### src/rtl/rf_scrub_ctrl_if.sv
// rtl/rf_scrub_ctrl_if.sv - pipeline/decoder/writeback signal bundle for the RF scrubber
interface rf_scrub_ctrl_if #(
    parameter int WORD_WIDTH   = 32,
    parameter int RF_ADD_WIDTH = 5
);
    logic                    s_enable_i;
    logic                    s_rf_free_i;
    logic                    s_wb_free_i;
    logic                    s_pipe_we_i;
    logic [RF_ADD_WIDTH-1:0] s_pipe_wadd_i;
    logic                    s_rdata_ce_i;
    logic                    s_rdata_uce_i;
    logic [WORD_WIDTH-1:0]   s_rdata_cor_i;
    logic                    s_rreq_o;
    logic [RF_ADD_WIDTH-1:0] s_radd_o;
    logic                    s_we_o;
    logic [RF_ADD_WIDTH-1:0] s_wadd_o;
    logic [WORD_WIDTH-1:0]   s_wdata_o;
    logic                    s_ce_o;
    logic                    s_uce_o;
    logic [RF_ADD_WIDTH-1:0] s_err_add_o;
    logic                    s_busy_o;

    // scrubber side
    modport slave (
        input  s_enable_i, s_rf_free_i, s_wb_free_i, s_pipe_we_i, s_pipe_wadd_i,
               s_rdata_ce_i, s_rdata_uce_i, s_rdata_cor_i,
        output s_rreq_o, s_radd_o, s_we_o, s_wadd_o, s_wdata_o,
               s_ce_o, s_uce_o, s_err_add_o, s_busy_o
    );

    // pipeline / decoder / CSR side
    modport master (
        output s_enable_i, s_rf_free_i, s_wb_free_i, s_pipe_we_i, s_pipe_wadd_i,
               s_rdata_ce_i, s_rdata_uce_i, s_rdata_cor_i,
        input  s_rreq_o, s_radd_o, s_we_o, s_wadd_o, s_wdata_o,
               s_ce_o, s_uce_o, s_err_add_o, s_busy_o
    );
endinterface

### src/rtl/rf_scrub_ctrl.sv
// rtl/rf_scrub_ctrl.sv - background register-file ECC scrubber (read, check, correct)
module rf_scrub_ctrl #(
    parameter int INTERVAL     = 64,
    parameter int WORD_WIDTH   = 32,
    parameter int RF_ADD_WIDTH = 5
) (
    input  logic          s_clk_i,
    input  logic          s_rst_i,
    rf_scrub_ctrl_if.slave bus
);
    localparam int CNT_W = (INTERVAL < 1) ? 1 : $clog2(INTERVAL + 1);
    // Reload gives INTERVAL full idle cycles after a finished operation.
    localparam logic [CNT_W-1:0] CNT_RELOAD = CNT_W'(INTERVAL);
    localparam logic [CNT_W-1:0] CNT_RESET  = CNT_W'(INTERVAL - 1);
    localparam logic [RF_ADD_WIDTH-1:0] ADD_FIRST = RF_ADD_WIDTH'(1);

    typedef enum logic [1:0] {ACM_IDLE, ACM_CHECK, ACM_CORRECT} state_t;

    state_t                  state, state_n;
    logic [RF_ADD_WIDTH-1:0] ptr, ptr_n;
    logic [CNT_W-1:0]        cnt, cnt_n;
    logic [WORD_WIDTH-1:0]   data_q, data_n;
    logic [RF_ADD_WIDTH-1:0] err_q, err_n;
    logic                    hazard;
    logic                    done;

    // A pipeline write to the word under scrub makes our copy stale; x0 never matches since ptr>=1.
    assign hazard = bus.s_pipe_we_i && (bus.s_pipe_wadd_i == ptr);

    // State, pointer, interval counter, corrected-data latch and error address registers
    always_ff @(posedge s_clk_i or posedge s_rst_i) begin
        if (s_rst_i) begin
            state  <= ACM_IDLE;
            ptr    <= ADD_FIRST;
            cnt    <= CNT_RESET;
            data_q <= '0;
            err_q  <= '0;
        end else begin
            state  <= state_n;
            ptr    <= ptr_n;
            cnt    <= cnt_n;
            data_q <= data_n;
            err_q  <= err_n;
        end
    end

    // Next-state and output decode; 'done' closes an operation (advance pointer, reload interval)
    always_comb begin
        state_n       = state;
        ptr_n         = ptr;
        cnt_n         = cnt;
        data_n        = data_q;
        err_n         = err_q;
        done          = 1'b0;
        bus.s_rreq_o  = 1'b0;
        bus.s_we_o    = 1'b0;
        bus.s_wadd_o  = '0;
        bus.s_wdata_o = '0;
        bus.s_ce_o    = 1'b0;
        bus.s_uce_o   = 1'b0;

        case (state)
            ACM_IDLE: begin
                if (bus.s_enable_i) begin
                    if (cnt != '0) begin
                        cnt_n = cnt - CNT_W'(1);
                    end else if (bus.s_rf_free_i) begin
                        bus.s_rreq_o = 1'b1;
                        state_n      = ACM_CHECK;
                    end
                end
            end
            ACM_CHECK: begin
                if (hazard) begin
                    done = 1'b1;
                end else if (bus.s_rdata_uce_i) begin
                    bus.s_uce_o = 1'b1;
                    err_n       = ptr;
                    done        = 1'b1;
                end else if (bus.s_rdata_ce_i) begin
                    data_n  = bus.s_rdata_cor_i;
                    state_n = ACM_CORRECT;
                end else begin
                    done = 1'b1;
                end
            end
            ACM_CORRECT: begin
                if (hazard) begin
                    done = 1'b1;
                end else if (bus.s_wb_free_i) begin
                    bus.s_we_o    = 1'b1;
                    bus.s_wadd_o  = ptr;
                    bus.s_wdata_o = data_q;
                    bus.s_ce_o    = 1'b1;
                    err_n         = ptr;
                    done          = 1'b1;
                end
            end
            default: state_n = ACM_IDLE;
        endcase

        if (done) begin
            state_n = ACM_IDLE;
            cnt_n   = CNT_RELOAD;
            ptr_n   = (ptr == '1) ? ADD_FIRST : ptr + ADD_FIRST;
        end
    end

    // The reported address follows ptr in the pulse cycle, then holds the registered value.
    assign bus.s_err_add_o = (bus.s_ce_o || bus.s_uce_o) ? ptr : err_q;
    assign bus.s_radd_o    = ptr;
    assign bus.s_busy_o    = (state != ACM_IDLE);
endmodule

### src/flat_wrapper.sv
// flat-port wrapper written by rule: the top's interface ports become plain ports
module rf_scrub_ctrl_flat 
#(
    parameter int INTERVAL     = 64,
    parameter int WORD_WIDTH   = 32,
    parameter int RF_ADD_WIDTH = 5
)
  (s_clk_i, s_rst_i, bus_s_enable_i, bus_s_rf_free_i, bus_s_wb_free_i, bus_s_pipe_we_i, bus_s_pipe_wadd_i, bus_s_rdata_ce_i, bus_s_rdata_uce_i, bus_s_rdata_cor_i, bus_s_rreq_o, bus_s_radd_o, bus_s_we_o, bus_s_wadd_o, bus_s_wdata_o, bus_s_ce_o, bus_s_uce_o, bus_s_err_add_o, bus_s_busy_o);
  rf_scrub_ctrl_if #(.WORD_WIDTH(WORD_WIDTH), .RF_ADD_WIDTH(RF_ADD_WIDTH)) bus_i ();
  input  logic s_clk_i;
  input  logic s_rst_i;
  input wire logic [$bits(bus_i.s_enable_i)-1:0] bus_s_enable_i;
  input wire logic [$bits(bus_i.s_rf_free_i)-1:0] bus_s_rf_free_i;
  input wire logic [$bits(bus_i.s_wb_free_i)-1:0] bus_s_wb_free_i;
  input wire logic [$bits(bus_i.s_pipe_we_i)-1:0] bus_s_pipe_we_i;
  input wire logic [$bits(bus_i.s_pipe_wadd_i)-1:0] bus_s_pipe_wadd_i;
  input wire logic [$bits(bus_i.s_rdata_ce_i)-1:0] bus_s_rdata_ce_i;
  input wire logic [$bits(bus_i.s_rdata_uce_i)-1:0] bus_s_rdata_uce_i;
  input wire logic [$bits(bus_i.s_rdata_cor_i)-1:0] bus_s_rdata_cor_i;
  output wire logic [$bits(bus_i.s_rreq_o)-1:0] bus_s_rreq_o;
  output wire logic [$bits(bus_i.s_radd_o)-1:0] bus_s_radd_o;
  output wire logic [$bits(bus_i.s_we_o)-1:0] bus_s_we_o;
  output wire logic [$bits(bus_i.s_wadd_o)-1:0] bus_s_wadd_o;
  output wire logic [$bits(bus_i.s_wdata_o)-1:0] bus_s_wdata_o;
  output wire logic [$bits(bus_i.s_ce_o)-1:0] bus_s_ce_o;
  output wire logic [$bits(bus_i.s_uce_o)-1:0] bus_s_uce_o;
  output wire logic [$bits(bus_i.s_err_add_o)-1:0] bus_s_err_add_o;
  output wire logic [$bits(bus_i.s_busy_o)-1:0] bus_s_busy_o;
  assign bus_i.s_enable_i = bus_s_enable_i;
  assign bus_i.s_rf_free_i = bus_s_rf_free_i;
  assign bus_i.s_wb_free_i = bus_s_wb_free_i;
  assign bus_i.s_pipe_we_i = bus_s_pipe_we_i;
  assign bus_i.s_pipe_wadd_i = bus_s_pipe_wadd_i;
  assign bus_i.s_rdata_ce_i = bus_s_rdata_ce_i;
  assign bus_i.s_rdata_uce_i = bus_s_rdata_uce_i;
  assign bus_i.s_rdata_cor_i = bus_s_rdata_cor_i;
  assign bus_s_rreq_o = bus_i.s_rreq_o;
  assign bus_s_radd_o = bus_i.s_radd_o;
  assign bus_s_we_o = bus_i.s_we_o;
  assign bus_s_wadd_o = bus_i.s_wadd_o;
  assign bus_s_wdata_o = bus_i.s_wdata_o;
  assign bus_s_ce_o = bus_i.s_ce_o;
  assign bus_s_uce_o = bus_i.s_uce_o;
  assign bus_s_err_add_o = bus_i.s_err_add_o;
  assign bus_s_busy_o = bus_i.s_busy_o;
  rf_scrub_ctrl #(.INTERVAL(INTERVAL), .WORD_WIDTH(WORD_WIDTH), .RF_ADD_WIDTH(RF_ADD_WIDTH)) u_core (.s_clk_i(s_clk_i), .s_rst_i(s_rst_i), .bus(bus_i));
endmodule
### config.mk
export PLATFORM = ihp-sg13g2
export DESIGN_NAME = rf_scrub_ctrl_flat
export DESIGN_NICKNAME = d
export VERILOG_FILES = /design/src/rtl/rf_scrub_ctrl_if.sv /design/src/rtl/rf_scrub_ctrl.sv /design/src/flat_wrapper.sv
export SDC_FILE = /design/constraint.sdc
export NUM_CORES = 1
export LEC_CHECK = 0
export BUFFER_PORTS_ARGS = -buffer_cell sg13g2_buf_4
export CAP_MARGIN = 40
export CORE_MARGIN = 30
export CORE_UTILIZATION = 30
export CTS_BUF_LIST = sg13g2_buf_2 sg13g2_buf_4 sg13g2_buf_8
export DETAILED_ROUTE_END_ITERATION = 8
export SLEW_MARGIN = 20
export SYNTH_ARGS = -nofsm -noshare
export SYNTH_HDL_FRONTEND = slang
export SYNTH_SLANG_ARGS = --single-unit
export TNS_END_PERCENT = 20
### constraint.sdc
create_clock -name s_clk_i -period 2.43 [get_ports s_clk_i]
set_input_delay 0.3645 -clock s_clk_i [delete_from_list [all_inputs] [get_ports s_clk_i]]
set_output_delay 0.3645 -clock s_clk_i [all_outputs]
set_load 0.1 [all_outputs]
### ihp-sg13g2_excerpts/config.mk
# From ihp-sg13g2/config.mk (excerpt)
# A value set with ?= is a default, which the design's own settings replace.
export DONT_USE_CELLS += \
sg13g2_lgcp_1 \
sg13g2_sighold \
sg13g2_slgcp_1 \
sg13g2_dfrbp_2
export CORE_MARGIN ?= 17.5
export PLACE_DENSITY ?= 0.65
export MIN_ROUTING_LAYER    ?= Metal2
export MAX_ROUTING_LAYER    ?= Metal5
### ihp-sg13g2_excerpts/tech.lef
# From ihp-sg13g2/lef/sg13g2_tech.lef (excerpt)
LAYER Metal1
  TYPE ROUTING ;
  DIRECTION HORIZONTAL ;
  PITCH 0.42 ;
  WIDTH 0.16 ;
END Metal1
LAYER Metal2
  TYPE ROUTING ;
  DIRECTION VERTICAL ;
  PITCH 0.48 ;
  WIDTH 0.20 ;
END Metal2
LAYER Metal3
  TYPE ROUTING ;
  DIRECTION HORIZONTAL ;
  PITCH 0.42 ;
  WIDTH 0.20 ;
END Metal3
LAYER Metal4
  TYPE ROUTING ;
  DIRECTION VERTICAL ;
  PITCH 0.48 ;
  WIDTH 0.20 ;
END Metal4
LAYER Metal5
  TYPE ROUTING ;
  DIRECTION HORIZONTAL ;
  PITCH 0.42 ;
  WIDTH 0.20 ;
END Metal5
# From ihp-sg13g2/lef/sg13g2_stdcell.lef (excerpt)
SITE CoreSite
  CLASS CORE ;
  SIZE 0.48 BY 3.78 ;
END CoreSite
### ihp-sg13g2_excerpts/setRC.tcl
# From ihp-sg13g2/setRC.tcl (excerpt)
# kohm/um and pF/um, for estimates until the routed wires are extracted.
set_layer_rc -layer Metal2 -resistance 2.53519E-03 -capacitance 1.69121E-04
set_layer_rc -layer Metal3 -resistance 1.54329E-03 -capacitance 1.82832E-04
set_layer_rc -layer Metal4 -resistance 6.31424E-04 -capacitance 1.66454E-04
set_layer_rc -layer Metal5 -resistance 6.84051E-04 -capacitance 8.57431E-05
set_wire_rc -signal -resistance 2.07259E-03 -capacitance 1.73072E-04
set_wire_rc -clock -resistance 2.48603E-03 -capacitance 1.44812E-04
### ihp-sg13g2_excerpts/cells.lib
/* An excerpt, not the whole library; the values are those that the flow read. It holds, for a
   selection of cell families, the type with the most instances after synthesis (run 1). It also
   covers part of the worst setup path after synthesis (run 1). Delay tables are given for some arcs
   of that path, cut to the rows and columns near its slews and loads. Other cells, attributes and
   tables are omitted. */
/* ihp-sg13g2/lib/sg13g2_stdcell_typ_1p20V_25C.lib */
library (sg13g2_stdcell_typ_1p20V_25C) {
  delay_model : table_lookup;
  capacitive_load_unit (1,pf);
  leakage_power_unit : "1pW";
  time_unit : "1ns";
  voltage_unit : "1V";
  input_threshold_pct_fall : 50;
  input_threshold_pct_rise : 50;
  nom_temperature : 25;
  nom_voltage : 1.2;
  output_threshold_pct_fall : 50;
  output_threshold_pct_rise : 50;
  slew_lower_threshold_pct_fall : 20;
  slew_lower_threshold_pct_rise : 20;
  slew_upper_threshold_pct_fall : 80;
  slew_upper_threshold_pct_rise : 80;
  operating_conditions (sg13g2_stdcell_typ_1p20V_25C) {
    process : 1;
    temperature : 25;
    voltage : 1.2;
  }
  lu_table_template (TIMING_DELAY_7x7ds1) {
    variable_1 : input_net_transition;
    variable_2 : total_output_net_capacitance;
  }
  cell (sg13g2_and2_1) {
    area : 9.072;
    cell_leakage_power : 137.61;
    pin (X) {
      direction : "output";
      function : "(A*B)";
    }
    pin (A) {
      direction : "input";
      capacitance : 0.00254256;
    }
    pin (B) {
      direction : "input";
      capacitance : 0.00253612;
    }
  }
  cell (sg13g2_dfrbpq_1) {
    area : 48.9888;
    cell_leakage_power : 510.516;
    pin (Q) {
      direction : "output";
      function : "IQ";
      timing () {
        related_pin : "CLK";
        timing_sense : non_unate;
        timing_type : rising_edge;
        cell_fall (TIMING_DELAY_7x7ds1) {
          index_1 ("0.0186, 0.0966");
          index_2 ("0.001, 0.0234");
          values ( \
            "0.154285, 0.209118", \
            "0.191894, 0.246853" \
          );
        }
      }
    }
    pin (CLK) {
      direction : "input";
      capacitance : 0.00276968;
    }
    pin (D) {
      direction : "input";
      capacitance : 0.00141962;
    }
    pin (RESET_B) {
      direction : "input";
      capacitance : 0.00508666;
    }
    ff (IQ,IQN) {
      clear : "RESET_B'";
      clocked_on : "CLK";
      next_state : "D";
    }
  }
  cell (sg13g2_mux2_1) {
    area : 18.144;
    cell_leakage_power : 246.339;
    pin (X) {
      direction : "output";
      function : "(!S*A0)+(S*A1)";
    }
    pin (A0) {
      direction : "input";
      capacitance : 0.00278055;
    }
    pin (A1) {
      direction : "input";
      capacitance : 0.00288461;
    }
    pin (S) {
      direction : "input";
      capacitance : 0.00505031;
    }
  }
  cell (sg13g2_nand2_1) {
    area : 7.2576;
    cell_leakage_power : 81.2456;
    pin (Y) {
      direction : "output";
      function : "!(A*B)";
      timing () {
        related_pin : "B";
        timing_sense : negative_unate;
        timing_type : combinational;
        cell_fall (TIMING_DELAY_7x7ds1) {
          index_1 ("0.174, 0.3294");
          index_2 ("0.001, 0.0234, 0.039");
          values ( \
            "0.0739712, 0.196359, 0.264002", \
            "0.0923331, 0.247586, 0.323694" \
          );
        }
      }
    }
    pin (A) {
      direction : "input";
      capacitance : 0.00288593;
    }
    pin (B) {
      direction : "input";
      capacitance : 0.00297812;
    }
  }
  cell (sg13g2_nor3_1) {
    area : 9.072;
    pin (Y) {
      direction : "output";
      function : "!(A+B+C)";
      timing () {
        related_pin : "B";
        timing_sense : negative_unate;
        timing_type : combinational;
        cell_rise (TIMING_DELAY_7x7ds1) {
          index_1 ("0.174, 0.3294");
          index_2 ("0.001, 0.0234");
          values ( \
            "0.112423, 0.325133", \
            "0.133441, 0.375226" \
          );
        }
      }
      timing () {
        related_pin : "C";
        timing_sense : negative_unate;
        timing_type : combinational;
        cell_rise (TIMING_DELAY_7x7ds1) {
          index_1 ("0.0186, 0.0966");
          index_2 ("0.0648, 0.108, 0.18");
          values ( \
            "0.618077, 0.995398, 1.62475", \
            "0.648649, 1.02742, 1.6559" \
          );
        }
      }
    }
    pin (A) {
      direction : "input";
      capacitance : 0.00301098;
    }
    pin (B) {
      direction : "input";
      capacitance : 0.00302226;
    }
    pin (C) {
      direction : "input";
      capacitance : 0.00289876;
    }
  }
  cell (sg13g2_or2_1) {
    area : 9.072;
    pin (X) {
      direction : "output";
      function : "(A+B)";
      timing () {
        related_pin : "A";
        timing_sense : positive_unate;
        timing_type : combinational;
        cell_fall (TIMING_DELAY_7x7ds1) {
          index_1 ("0.0186, 0.0966");
          index_2 ("0.0648, 0.108, 0.18");
          values ( \
            "0.251186, 0.347438, 0.507274", \
            "0.281505, 0.377676, 0.537585" \
          );
        }
      }
    }
    pin (A) {
      direction : "input";
      capacitance : 0.00246875;
    }
    pin (B) {
      direction : "input";
      capacitance : 0.00229712;
    }
  }
  cell (sg13g2_xnor2_1) {
    area : 14.5152;
    cell_leakage_power : 194.767;
    pin (Y) {
      direction : "output";
      function : "!(A^B)";
    }
    pin (A) {
      direction : "input";
      capacitance : 0.00562179;
    }
    pin (B) {
      direction : "input";
      capacitance : 0.00508831;
    }
  }
}
# == Yosys cells after proc, flatten, opt, wreduce, memory -nomap -nowiden ==
# Cells that the tools add are included.
# op_classes
addsub,2
n_reduce_logical,13
bitwise,2
n_eq_ne,15
n_mux,40
# op_table
cell,n
two-way mux 32 bit,3
two-way mux 5 bit,9
two-way mux 7 bit,4
"inequality test 3 x 2 -> 1 bit, second input constant",5
two-way mux 1 bit,14
two-way mux 2 bit,7
case mux 5 bit (2 select lines),1
nonzero test 2 bit,5
"inequality test 2 bit, second input constant",4
AND reduction 7 bit,1
nonzero test 7 bit,1
"subtractor 7 x 1 -> 7 bit, second input constant",1
case mux 2 bit (3 select lines),1
"adder 5 x 1 -> 5 bit, second input constant",1
equality test 5 bit,1
"equality test 5 bit, second input constant",1
AND reduction 5 bit,1
AND reduction 4 bit,1
"inequality test 3 bit, second input constant",1
AND reduction 3 bit,1
"equality test 2 x 1 -> 1 bit, second input constant",1
"equality test 2 bit, second input constant",1
logical NOT 2 bit,1
"inequality test 2 x 1 -> 1 bit, second input constant",1
4 further kinds,5
# word_totals
output_inout_bits,52
elab_cells,77
input_bits,45
regBits,51

# == Depth between registers and ports, before layout ==
# Gate-level depths: netlist (run 1).
# depth
word_depth,6
ltp_mapped,7
depth_no_buf,5

# == Worst setup path before layout (run 1) ==
# OpenSTA, ideal clock, no wires.
# synth_path
path_kind,flip-flop to output port
start,reg u_core.state[0]
end,out bus_s_rreq_o
path_slack_ns,0.198
t_arrival_ns,1.868
t_required_ns,2.066
n_path_buf,0
stages_incl_launch_ff,5
path_cell_list,dfrbpq_1 -> or2_1 -> nor3_1 -> nand2_1 -> nor3_1
# synth_via
elab_chain_cells,2
# synth_lines
item,line,text
"start, declared",rf_scrub_ctrl.sv:19,"state_t state, state_n;"
"start signal, assigned",rf_scrub_ctrl.sv:39,state <= state_n;
logical NOT 2 bit,rf_scrub_ctrl.sv:62,case (state)
two-way mux 1 bit,rf_scrub_ctrl.sv:62,
"end, declared",flat_wrapper.sv:20,output wire logic [$bits(bus_i.s_rreq_o)-1:0] bus_s_rreq_o;
# No other way between the ends.

# == Worst setup path after layout (run 1) ==
# layout_path
start,reg u_core.ptr[1] (netlist: u_core.bus.s_radd_o[1])
end,out bus_s_wdata_o[19]
# layout_via
elab_chain_cells,4
# layout_lines
item,line,text
"start, declared",rf_scrub_ctrl.sv:20,"logic [RF_ADD_WIDTH-1:0] ptr, ptr_n;"
"start signal, assigned",rf_scrub_ctrl.sv:40,ptr <= ptr_n;
equality test 5 bit,rf_scrub_ctrl.sv:28,assign hazard = bus.s_pipe_we_i && (bus.s_pipe_wadd_i == ptr);
logical AND 1 bit,rf_scrub_ctrl.sv:28,
two-way mux 32 bit,rf_scrub_ctrl.sv:88,if (hazard) begin
two-way mux 32 bit,rf_scrub_ctrl.sv:62,
"end, declared",flat_wrapper.sv:24,output wire logic [$bits(bus_i.s_wdata_o)-1:0] bus_s_wdata_o;
# No other way between the ends.

# == Use of the excerpt's cells after synthesis (run 1) ==
# synth_cell_usage
lib_cell,n,area_um2
dfrbpq_1,51,2498.4
and2_1,39,353.8
mux2_1,36,653.2
nand2_1,9,65.3
xnor2_1,8,116.1
nor3_1,8,72.6
or2_1,3,27.2
other types (20),58,651.3
total,212,4437.9

# == Cell delays on the worst setup path before layout (run 1) ==
# OpenSTA, ideal clock, no wires.
# synth_path_start
path_kind,flip-flop to output port
launch_clock_arrival_ns,0.0000
# synth_path_arcs
lib_cell,arc,edge_in_out,input_slew_ns,load_pF,arc_delay_ns,out_arrival_ns
dfrbpq_1,CLK->Q,rise->fall,0.0000,0.0132,0.1750,0.1750
or2_1,A->X,fall->fall,0.0493,0.1053,0.3533,0.5283
nor3_1,B->Y,fall->rise,0.3294,0.0116,0.2483,0.7767
nand2_1,B->Y,rise->fall,0.2127,0.0106,0.1348,0.9114
nor3_1,C->Y,fall->rise,0.0936,0.1000,0.9561,1.8675
# synth_path_end
t_arrival_ns,1.8675
t_required_ns,2.0655
path_slack_ns,0.1980

==> flow_metrics.env, run 1 <==
export IMPL_outcome="finished clean"
export IMPL_tns_ns=0
export IMPL_clockBufferDepth=2
export IMPL_synth_top_cell_area_share=0.5630
export IMPL_cts_tree="built"
export IMPL_cts_sinks=51
export IMPL_avgSynthCellArea_sq_um=20.93
export IMPL_drv_slew=0
export IMPL_cts_buffers=9
export IMPL_setup_viol=0
export IMPL_h_tree_depth=3
export IMPL_viasPerCell=5.225
export IMPL_synth_seq_cells=51
export IMPL_period_share=0.8593
export IMPL_finalPower_mw=2.259
export IMPL_hold_violations=0
export IMPL_p_per_area_nw_per_um2=379.0
export IMPL_slowest_stage="dfrbpq_1"
export IMPL_fanout_violations=0
export IMPL_rrSetupSlack_ns=0.81
export IMPL_tapCellCount=0
export IMPL_syn_num_nets=257
export IMPL_fin_skew_ns=0.005458
export IMPL_antenna_found_initial=0
export IMPL_dpl_instance_area_sq_um=5804
export IMPL_peakVddDrop_mv=5.284
export IMPL_drt_iter0_drc=59
export IMPL_path_buf_inv=3
export IMPL_grt_pass1_wl_microns=14660
export IMPL_crit_type="reg -> out"
export IMPL_initial_core_util=0.3033
export IMPL_syn_area_sq_um=4438
export IMPL_crit_family="simple AND/OR/NAND/NOR gates"
export IMPL_cpMostUsedCell="buf_1"
export IMPL_layout_drive_gt1_share=0.3404
export IMPL_cp_required_ns=2.07
export IMPL_gp_congestion=0.5394
export IMPL_drt_first_pass_iters=4
export IMPL_path_max_fanout=8
export IMPL_postLayoutCellArea_sq_um=5962
export IMPL_port_buffers=96
export IMPL_fp_dieW_microns=181.6
export IMPL_cp_end_kind="output pin"
export IMPL_worstPathCellList="xor2_1, nor4_2, nand2_1, and3_1, buf_1, buf_1, and2_1, buf_4"
export IMPL_fill_cells=880
export IMPL_wl_per_cell_microns=30.43
export IMPL_placementRows=32
export IMPL_cp_arrival_ns=1.72
export IMPL_die_h_microns=181.6
export IMPL_cts_repair_resized=0
export IMPL_ys_seq_area_frac=0.5630
export IMPL_maxCapViolCount=0
export IMPL_finalWirelength_microns=10010
export IMPL_die_area_sq_um=32990
export IMPL_synth_largest_area_cell="dfrbpq_1"
export IMPL_critPathMaxStageDelay_ns=0.27
export IMPL_ios=97
export IMPL_grt_use_total=0.04156
export IMPL_synth_cells=212
export IMPL_antenna_cells=0
export IMPL_clk_pin_slew_ns=0.05
export IMPL_drtAntennaViolNets=0
export IMPL_finalCriticalPeriod_ns=2.088
export IMPL_yosys_cell_types_count=27
export IMPL_dpl_hpwl_microns=8369
export IMPL_clock_latency_ns=0.23
export IMPL_grt_setup_unrepaired="no"
export IMPL_postCtsSetupBuffers=0
export IMPL_hold_path_class="in -> reg"
export IMPL_first_global_vias=1943
export IMPL_route_detailed_drc=0
export IMPL_grt_overflow_total=0
export IMPL_core_area_sq_um=14630
export IMPL_syn_to_final_growth_pct=34.34
export IMPL_nets=371
export IMPL_vias=1719
export IMPL_worst_slew_pin_slew_ns=0.3080
export IMPL_start_kind="flip-flop"
export IMPL_ys_warnings_count=1
export IMPL_clock_fmax_mhz=478.9
export IMPL_p_leak_nw=587.7
export IMPL_synth_area_leaders="dfrbpq_1 (56%), mux2_1 (15%), and2_1 (8.0%)"
export IMPL_grt_max_degree=9
export IMPL_hold_buffers=0
export IMPL_root_buffer="buf_4"
export IMPL_relSlewSlack=0.8772
[power breakdown]
group          switching, mW  total [mW]  internal [mW]
Combinational          0.264       0.467          0.202
Clock                  0.185       0.329          0.143
Sequential            0.0788        1.46           1.38
Total                  0.529        2.26           1.73
[tightest hold or removal path, cell delays in order]
cell    delay (ns)
buf_4         0.06
inv_1         0.04
nor3_1        0.04
[layout make-up]
cell class / instances / area, sq um / area share
Clock inverter: 5 / 27.22 / 0.004565
Multi-Input combinational cell: 143 / 1735 / 0.2909
Clock buffer: 9 / 130.6 / 0.02191
Inverter: 8 / 43.55 / 0.007304
Sequential cell: 51 / 2498 / 0.4191
Timing Repair Buffer: 113 / 1528 / 0.2562
[sequential cells by signal, indices dropped and copies added (netlist names)]
name and cells:
u_core.data_q 32, u_core.err_q 5, u_core.bus.s_radd_o 5, u_core.state 2, u_core.cnt 7
[path summary, 6_finish.rpt]
path / start / to / depth (start not counted)
worst max-delay path: u_core.bus.s_radd_o[1]$_DFFE_PP0P_ / bus_s_wdata_o[19] / 8
max in group asynchronous: s_rst_i / u_core.data_q[26]$_DFFE_PP0P_ / 4
min in group asynchronous: s_rst_i / u_core.data_q[4]$_DFFE_PP0P_ / 2
worst max register to register: u_core.bus.s_radd_o[1]$_DFFE_PP0P_ / u_core.data_q[23]$_DFFE_PP0P_ / 7
worst min-delay path: bus_s_rf_free_i / u_core.state[0]$_DFFE_PP0P_ / 3
worst min register to register: u_core.err_q[0]$_DFFE_PP0P_ / u_core.err_q[0]$_DFFE_PP0P_ / 2
[cell usage in the layout, fill, tap and decap left out, drive strengths merged, types with 6 or more instances in the layout]
| master | n |
|---|---|
| buf | 122 |
| dfrbpq | 51 |
| and2 | 39 |
| mux2 | 37 |
| inv | 13 |
| nand2 | 9 |
| xnor2 | 8 |
| nand2b | 8 |
| nor3 | 8 |
| xor2 | 6 |
[stage by stage]
| step | setup WS (ns) | util | cells | hold WS [ns] |
|---|---|---|---|---|
| finish | 0.3419 | 0.4075 | 329 | 0.2959 |
| detailed placement | 0.4044 | 0.3967 | 315 | 0.2905 |
| floorplan | 0.1980 | - | 212 | 0.2981 |
| CTS | 0.2780 | 0.4075 | 329 | 0.2766 |
| global route | 0.1022 | 0.4075 | 329 | 0.2754 |
| global placement | 0.4439 | 0.3967 | 315 | 0.2889 |
[synth_stat cells (all sizes together)]
master,n
nand2,9
inv,8
dfrbpq,51
nand2b,8
nor3,8
nor2,4
mux2,37
buf,10
a22oi,3
a21o,3
and3,2
nor4,2
xor2,6
nor2b,4
o21ai,2
or2,4
xnor2,8
nand4,2
nand3,2
and2,39
[metal layers]
layer / track usage / routed length (microns) / up-vias
Metal4: 0 / 14 / 0
Metal3: 0.07034 / 4710 / 6
Metal1: - / - / 970
Metal5: 0 / 0 / -
Metal2: 0.09882 / 5286 / 743
[cells by family after synthesis]
group,synth area share
mux,0.1517
buf+inv,0.04620
compound gates,0.02001
xor+xnor,0.04579
flops,0.5630
simple gates,0.1733
Power figures use the tool's default switching activity.
==> run 2: changes to the inputs <==
- ABC_AREA: unset -> 1
==> flow_metrics.env, run 2 <==
export IMPL_cp_arrival_ns=1.57
export IMPL_fin_worst_hold_slack_ns=0.2872
export IMPL_synth_seq_cells=51
export IMPL_slowest_stage="dfrbpq_1"
export IMPL_fin_cells=450
export IMPL_largestRegisters="u_core.data_q (32), u_core.cnt (7)"
export IMPL_worstPathCellList="inv_1, nand2_1, nand2_1, nor2_2, nand2_1, nor2b_1, nor2_2, inv_2, buf_1, nor2b_1, buf_4"
export IMPL_first_global_vias=2652
export IMPL_cts_repair_resized=0
export IMPL_fin_skew_ns=0.007221
export IMPL_crit_type="reg -> out"
export IMPL_initial_core_util=0.3096
export IMPL_route_detailed_drc=0
export IMPL_cp_required_ns=2.07
export IMPL_clk_pin_slew_ns=0.05
export IMPL_peakVddDrop_mv=2.562
export IMPL_syn_num_nets=373
export IMPL_synth_cells=328
export IMPL_clock_fmax_mhz=517.1
export IMPL_h_tree_depth=3
export IMPL_dr_wl_metal4_microns=23
export IMPL_layout_cells_most_common="nand2_1"
export IMPL_clockBufferDepth=2
export IMPL_antenna_found_initial=0
export IMPL_fp_dieW_microns=188.2
export IMPL_cp_end_kind="output pin"
export IMPL_cts_sinks=51
export IMPL_synth_largest_area_cell="dfrbpq_1"
export IMPL_yosys_cell_types_count=22
export IMPL_core_area_sq_um=15930
export IMPL_drt_iter0_drc=67
export IMPL_fill_cells=1023
export IMPL_relSlewSlack=0.8142
export IMPL_cts_tree="built"
export IMPL_nets=492
export IMPL_syn_to_final_growth_pct=31.53
export IMPL_start_kind="flip-flop"
export IMPL_grt_setup_unrepaired="no"
export IMPL_wl_per_cell_microns=27.72
export IMPL_vias=2443
export IMPL_syn_area_sq_um=4932
export IMPL_gp_congestion=0.5513
export IMPL_grt_overflow_total=0
export IMPL_synth_common_cells="nand2_1 (106), dfrbpq_1 (51), nor2b_1 (36)"
export IMPL_layout_setup_ws_ns=0.4962
export IMPL_grt_max_degree=9
export IMPL_clock_latency_ns=0.24
export IMPL_viasPerCell=5.429
export IMPL_fanout_violations=0
export IMPL_finalPower_mw=2.520
export IMPL_finalCriticalPeriod_ns=1.934
export IMPL_worst_slew_pin_slew_ns=0.4658
export IMPL_grt_pass1_wl_microns=19000
export IMPL_port_buffers=96
export IMPL_synth_top_cell_area_share=0.5066
export IMPL_p_per_area_nw_per_um2=388.5
export IMPL_post_place_ws_ns=0.4996
export IMPL_p_leak_nw=624.3
export IMPL_root_buffer="buf_4"
export IMPL_layout_drive_gt1_share=0.2867
export IMPL_dp_cells=436
export IMPL_final_cell_mix="nand2_1 (106), buf_4 (105), dfrbpq_1 (51), nor2b_1 (36), nand4_1 (33)"
export IMPL_dpl_hpwl_microns=10470
export IMPL_yosysMostFrequentCell="nand2_1"
export IMPL_hold_buffers=0
export IMPL_drv_slew=0
export IMPL_largest_reg_flops=32
export IMPL_grt_use_total=0.04798
export IMPL_cts_buffers=9
export IMPL_path_max_fanout=8
export IMPL_hold_path_class="reg -> reg"
export IMPL_setup_viol=0
export IMPL_regMostFlops="u_core.data_q"
export IMPL_tapCellCount=0
export IMPL_drt_first_pass_iters=4
export IMPL_ios=97
export IMPL_ys_seq_area_frac=0.5066
export IMPL_placementRows=33
export IMPL_avgSynthCellArea_sq_um=15.04
export IMPL_top_layer="Metal4"
export IMPL_antenna_cells=0
export IMPL_drt_metal2_wl_microns=6668
export IMPL_cpMostUsedCell="nand2_1"
export IMPL_critPathMaxStageDelay_ns=0.30
export IMPL_drtAntennaViolNets=0
export IMPL_die_area_sq_um=35420
export IMPL_ys_warnings_count=1
export IMPL_finalWirelength_microns=12480
export IMPL_ys_flop_type="dfrbpq_1"
export IMPL_die_h_microns=188.2
export IMPL_metal3WireLength_microns=5783
export IMPL_postCtsSetupBuffers=0
export IMPL_hold_violations=0
export IMPL_period_share=0.7958
export IMPL_maxCapViolCount=0
export IMPL_synth_area_leaders="dfrbpq_1 (51%), nand2_1 (16%), nand4_1 (7.3%)"
export IMPL_outcome="finished clean"
run 2: critical path, delay by kind of cell (launching register included):
kind	cells	cell delay, ns
flip-flops	1	0.30
AND/OR/NAND/NOR	7	0.49
buffers and inverters	4	0.53
run 2: worst paths after layout:
check / start / end / slack, ns / cells past startpoint
worst max register to register: u_core.bus.s_radd_o[3]$_DFFE_PP0P_ / u_core.data_q[21]$_DFFE_PP0P_ / 0.93 / 8
worst min-delay path: u_core.data_q[11]$_DFFE_PP0P_ / u_core.data_q[11]$_DFFE_PP0P_ / 0.29 / 2
worst max-delay path: u_core.bus.s_radd_o[2]$_DFFE_PP0P_ / bus_s_wdata_o[17] / 0.50 / 11
min in group asynchronous: s_rst_i / u_core.data_q[2]$_DFFE_PP0P_ / 0.48 / 2
max in group asynchronous: s_rst_i / u_core.cnt[6]$_DFFE_PP0P_ / 1.45 / 4
worst min register to register: u_core.data_q[11]$_DFFE_PP0P_ / u_core.data_q[11]$_DFFE_PP0P_ / 0.29 / 2
run 2: final cells by class:
| cell class | instances | area [sq um] | area share |
|---|---|---|---|
| Inverter | 18 | 105.2 | 0.01622 |
| Clock inverter | 5 | 27.22 | 0.004196 |
| Multi-Input combinational cell | 238 | 2090 | 0.3222 |
| Clock buffer | 9 | 130.6 | 0.02014 |
| Timing Repair Buffer | 129 | 1635 | 0.2520 |
| Sequential cell | 51 | 2498 | 0.3852 |
run 2: report_power, final:
part | switching [mW] | total [mW] | internal (mW)
logic | 0.358 | 0.624 | 0.265
registers | 0.100 | 1.57 | 1.47
clock network | 0.185 | 0.328 | 0.143
total | 0.643 | 2.52 | 1.88
run 2: cell families after synthesis:
group / count (synthesis) / share of synthesized area
compound gates: 4 / 0.007358
xor+xnor: 8 / 0.02355
buf+inv: 39 / 0.07027
flops: 51 / 0.5066
simple gates: 226 / 0.3922
run 2: routing by layer:
| metal | vias up | track usage |
|---|---|---|
| Metal5 | - | 0 |
| Metal4 | 0 | 0 |
| Metal3 | 6 | 0.07935 |
| Metal2 | 1103 | 0.1165 |
| Metal1 | 1334 | - |
run 2: metrics by stage:
step | cell area, sq um | TNS, ns | utilization
finish | 6486 | 0 | 0.4073
CTS | 6486 | 0 | 0.4073
detailed placement | 6329 | 0 | 0.3974
global placement | 6329 | 0 | 0.3974
floorplan | 4935 | -1.874 | -
global route | 6486 | 0 | 0.4073
==> run 3: changes to the inputs <==
- clock period: 2.43 -> 1.8 ns (I/O delays scaled with it)
==> flow_metrics.env, run 3 (same netlist as run 2, synthesis figures left out) <==
export IMPL_regToRegStartpoint="u_core.bus.s_radd_o[3]$_DFFE_PP0P_"
export IMPL_cp_arrival_ns=1.40
export IMPL_reg2regPathDepth=9
export IMPL_tns_ns=0
export IMPL_power_frac_seq=0.602
export IMPL_cp_required_ns=1.53
export IMPL_drv_slew=0
export IMPL_relSlewSlack=0.8655
export IMPL_fin_skew_ns=0.003630
export IMPL_grt_max_degree=9
export IMPL_drt_iter0_drc=90
export IMPL_cts_sinks=51
export IMPL_dpl_hpwl_microns=10350
export IMPL_layout_setup_ws_ns=0.1341
export IMPL_dr_wl_metal4_microns=206
export IMPL_first_global_vias=2682
export IMPL_post_place_ws_ns=0.2410
export IMPL_worst_slew_pin_slew_ns=0.3373
export IMPL_layout_drive_gt1_share=0.3982
export IMPL_antenna_cells=0
export IMPL_viasPerCell=5.538
export IMPL_clock_fmax_mhz=600.3
export IMPL_syn_to_final_growth_pct=38.93
export IMPL_start_kind="flip-flop"
export IMPL_h_tree_depth=3
export IMPL_die_area_sq_um=35420
export IMPL_vias=2531
export IMPL_clk_pin_slew_ns=0.05
export IMPL_clkPwrFrac=0.137
export IMPL_port_buffers=96
export IMPL_finalCriticalPeriod_ns=1.666
export IMPL_path_max_fanout=8
export IMPL_swShare=0.2549
export IMPL_finalWirelength_microns=12490
export IMPL_hold_depth=3
export IMPL_p_int_mw=2.624
export IMPL_root_buffer="buf_4"
export IMPL_peakVddDrop_mv=5.521
export IMPL_route_detailed_drc=0
export IMPL_tapCellCount=0
export IMPL_gp_congestion=0.5532
export IMPL_crit_type="reg -> out"
export IMPL_dpl_instance_area_sq_um=6528
export IMPL_p_per_area_nw_per_um2=514.2
export IMPL_largest_reg_flops=32
export IMPL_outcome="finished clean"
export IMPL_grt_overflow_total=0
export IMPL_antenna_found_initial=0
export IMPL_largestRegisters="u_core.data_q (32), u_core.cnt (7)"
export IMPL_regToRegEndpoint="u_core.data_q[1]$_DFFE_PP0P_"
export IMPL_drtAntennaViolNets=0
export IMPL_dp_cells=439
export IMPL_setup_viol=0
export IMPL_cts_tree="built"
export IMPL_regMostFlops="u_core.data_q"
export IMPL_switchingPower_mw=0.8978
export IMPL_maxCapViolCount=0
export IMPL_hold_buffers=0
export IMPL_layout_cells_most_common="nand2_1"
export IMPL_wl_per_cell_microns=27.33
export IMPL_grt_pass1_wl_microns=18710
export IMPL_hold_path_class="in -> reg"
export IMPL_fin_cells=457
export IMPL_nets=497
export IMPL_combPwrFrac=0.261
export IMPL_fp_dieW_microns=188.2
export IMPL_grt_setup_unrepaired="yes"
export IMPL_hold_violations=0
export IMPL_metal3WireLength_microns=5703
export IMPL_postLayoutCellArea_sq_um=6851
export IMPL_core_area_sq_um=15930
export IMPL_placementRows=33
export IMPL_die_h_microns=188.2
export IMPL_period_share=0.9255
export IMPL_drt_first_pass_iters=6
export IMPL_cts_buffers=9
export IMPL_rrSetupSlack_ns=0.34
export IMPL_final_cell_mix="nand2_1 (105), buf_4 (93), dfrbpq_1 (46), nor2b_2 (34), nand4_1 (33)"
export IMPL_cp_startpoint="u_core.bus.s_radd_o[3]$_DFFE_PP0P_"
export IMPL_clock_latency_ns=0.24
export IMPL_ios=97
export IMPL_cp_end_kind="output pin"
export IMPL_initial_core_util=0.3096
export IMPL_drt_metal2_wl_microns=6578
export IMPL_fanout_violations=0
export IMPL_clockBufferDepth=2
export IMPL_p_leak_nw=614.9
export IMPL_grt_use_total=0.04719
export IMPL_critPathCapture="bus_s_wdata_o[3]"
==> run 3: cell types whose count changed in the layout (fill, tap and decap cells not counted), sizes merged <==
cell | before | now
buf | 138 | 145
==> run 3: stage by stage <==
stage | hold WS [ns] | power [mW] | utilization
floorplan | 0.2639 | 2.807 | -
global placement | 0.2749 | 3.039 | 0.4099
detailed placement | 0.2775 | 3.056 | 0.4099
CTS | 0.1777 | 3.536 | 0.4209
global route | 0.1692 | 3.680 | 0.4302
finish | 0.1960 | 3.523 | 0.4302
==> run 3: worst min path at each step <==
stage	startpoint	endpoint	slack (ns)
3_3_place_gp	u_core.data_q[6]$_DFFE_PP0P_	u_core.data_q[6]$_DFFE_PP0P_	0.27
5_1_grt	bus_s_rdata_cor_i[18]	u_core.data_q[18]$_DFFE_PP0P_	0.17
4_1_cts	bus_s_rdata_cor_i[26]	u_core.data_q[26]$_DFFE_PP0P_	0.18
6_report	bus_s_rdata_cor_i[15]	u_core.data_q[15]$_DFFE_PP0P_	0.20
2_1_floorplan	u_core.data_q[10]$_DFFE_PP0P_	u_core.data_q[10]$_DFFE_PP0P_	0.26
3_5_place_dp	u_core.data_q[15]$_DFFE_PP0P_	u_core.data_q[15]$_DFFE_PP0P_	0.28
==> run 3: power by group through the flow <==
stage	Sequential, mW	Combinational, mW	Clock [mW]
after floorplan	2.18	0.622	0
after global placement	2.14	0.895	0
after detailed placement	2.15	0.907	0
after CTS	2.12	0.912	0.501
after global routing	2.14	0.993	0.549
final	2.12	0.920	0.483
==> run 3: final cells by class <==
cell class,count,area [sq um]
Fill cell,975,9076
Sequential cell,51,2508
Multi-Input combinational cell,238,2239
Timing Repair Buffer,134,1820
Clock buffer,11,148.8
Inverter,18,108.9
Clock inverter,5,27.22
==> run 3: worst max-delay path: stages, from the launching register on <==
cell	delay (ns)
dfrbpq_2	0.24
xor2_1	0.15
nor2_2	0.06
nand2_1	0.06
nor2b_2	0.04
nor2_2	0.11
inv_4	0.09
buf_8	0.10
buf_4	0.11
nor2b_2	0.07
buf_8	0.12
==> run 3: layer usage <==
layer	global-route usage	vias to the layer above	part of all wire
Metal5	0	-	0
Metal4	0	0	0.016
Metal3	0.07935	36	0.46
Metal2	0.1129	1151	0.53
Metal1	-	1344	-
==> run 3: repair_timing <==
item,CTS,global route
setup buffers,0,2
setup endpoints to repair,0,30
gates resized for setup,0,19
hold endpoints to repair,0,0
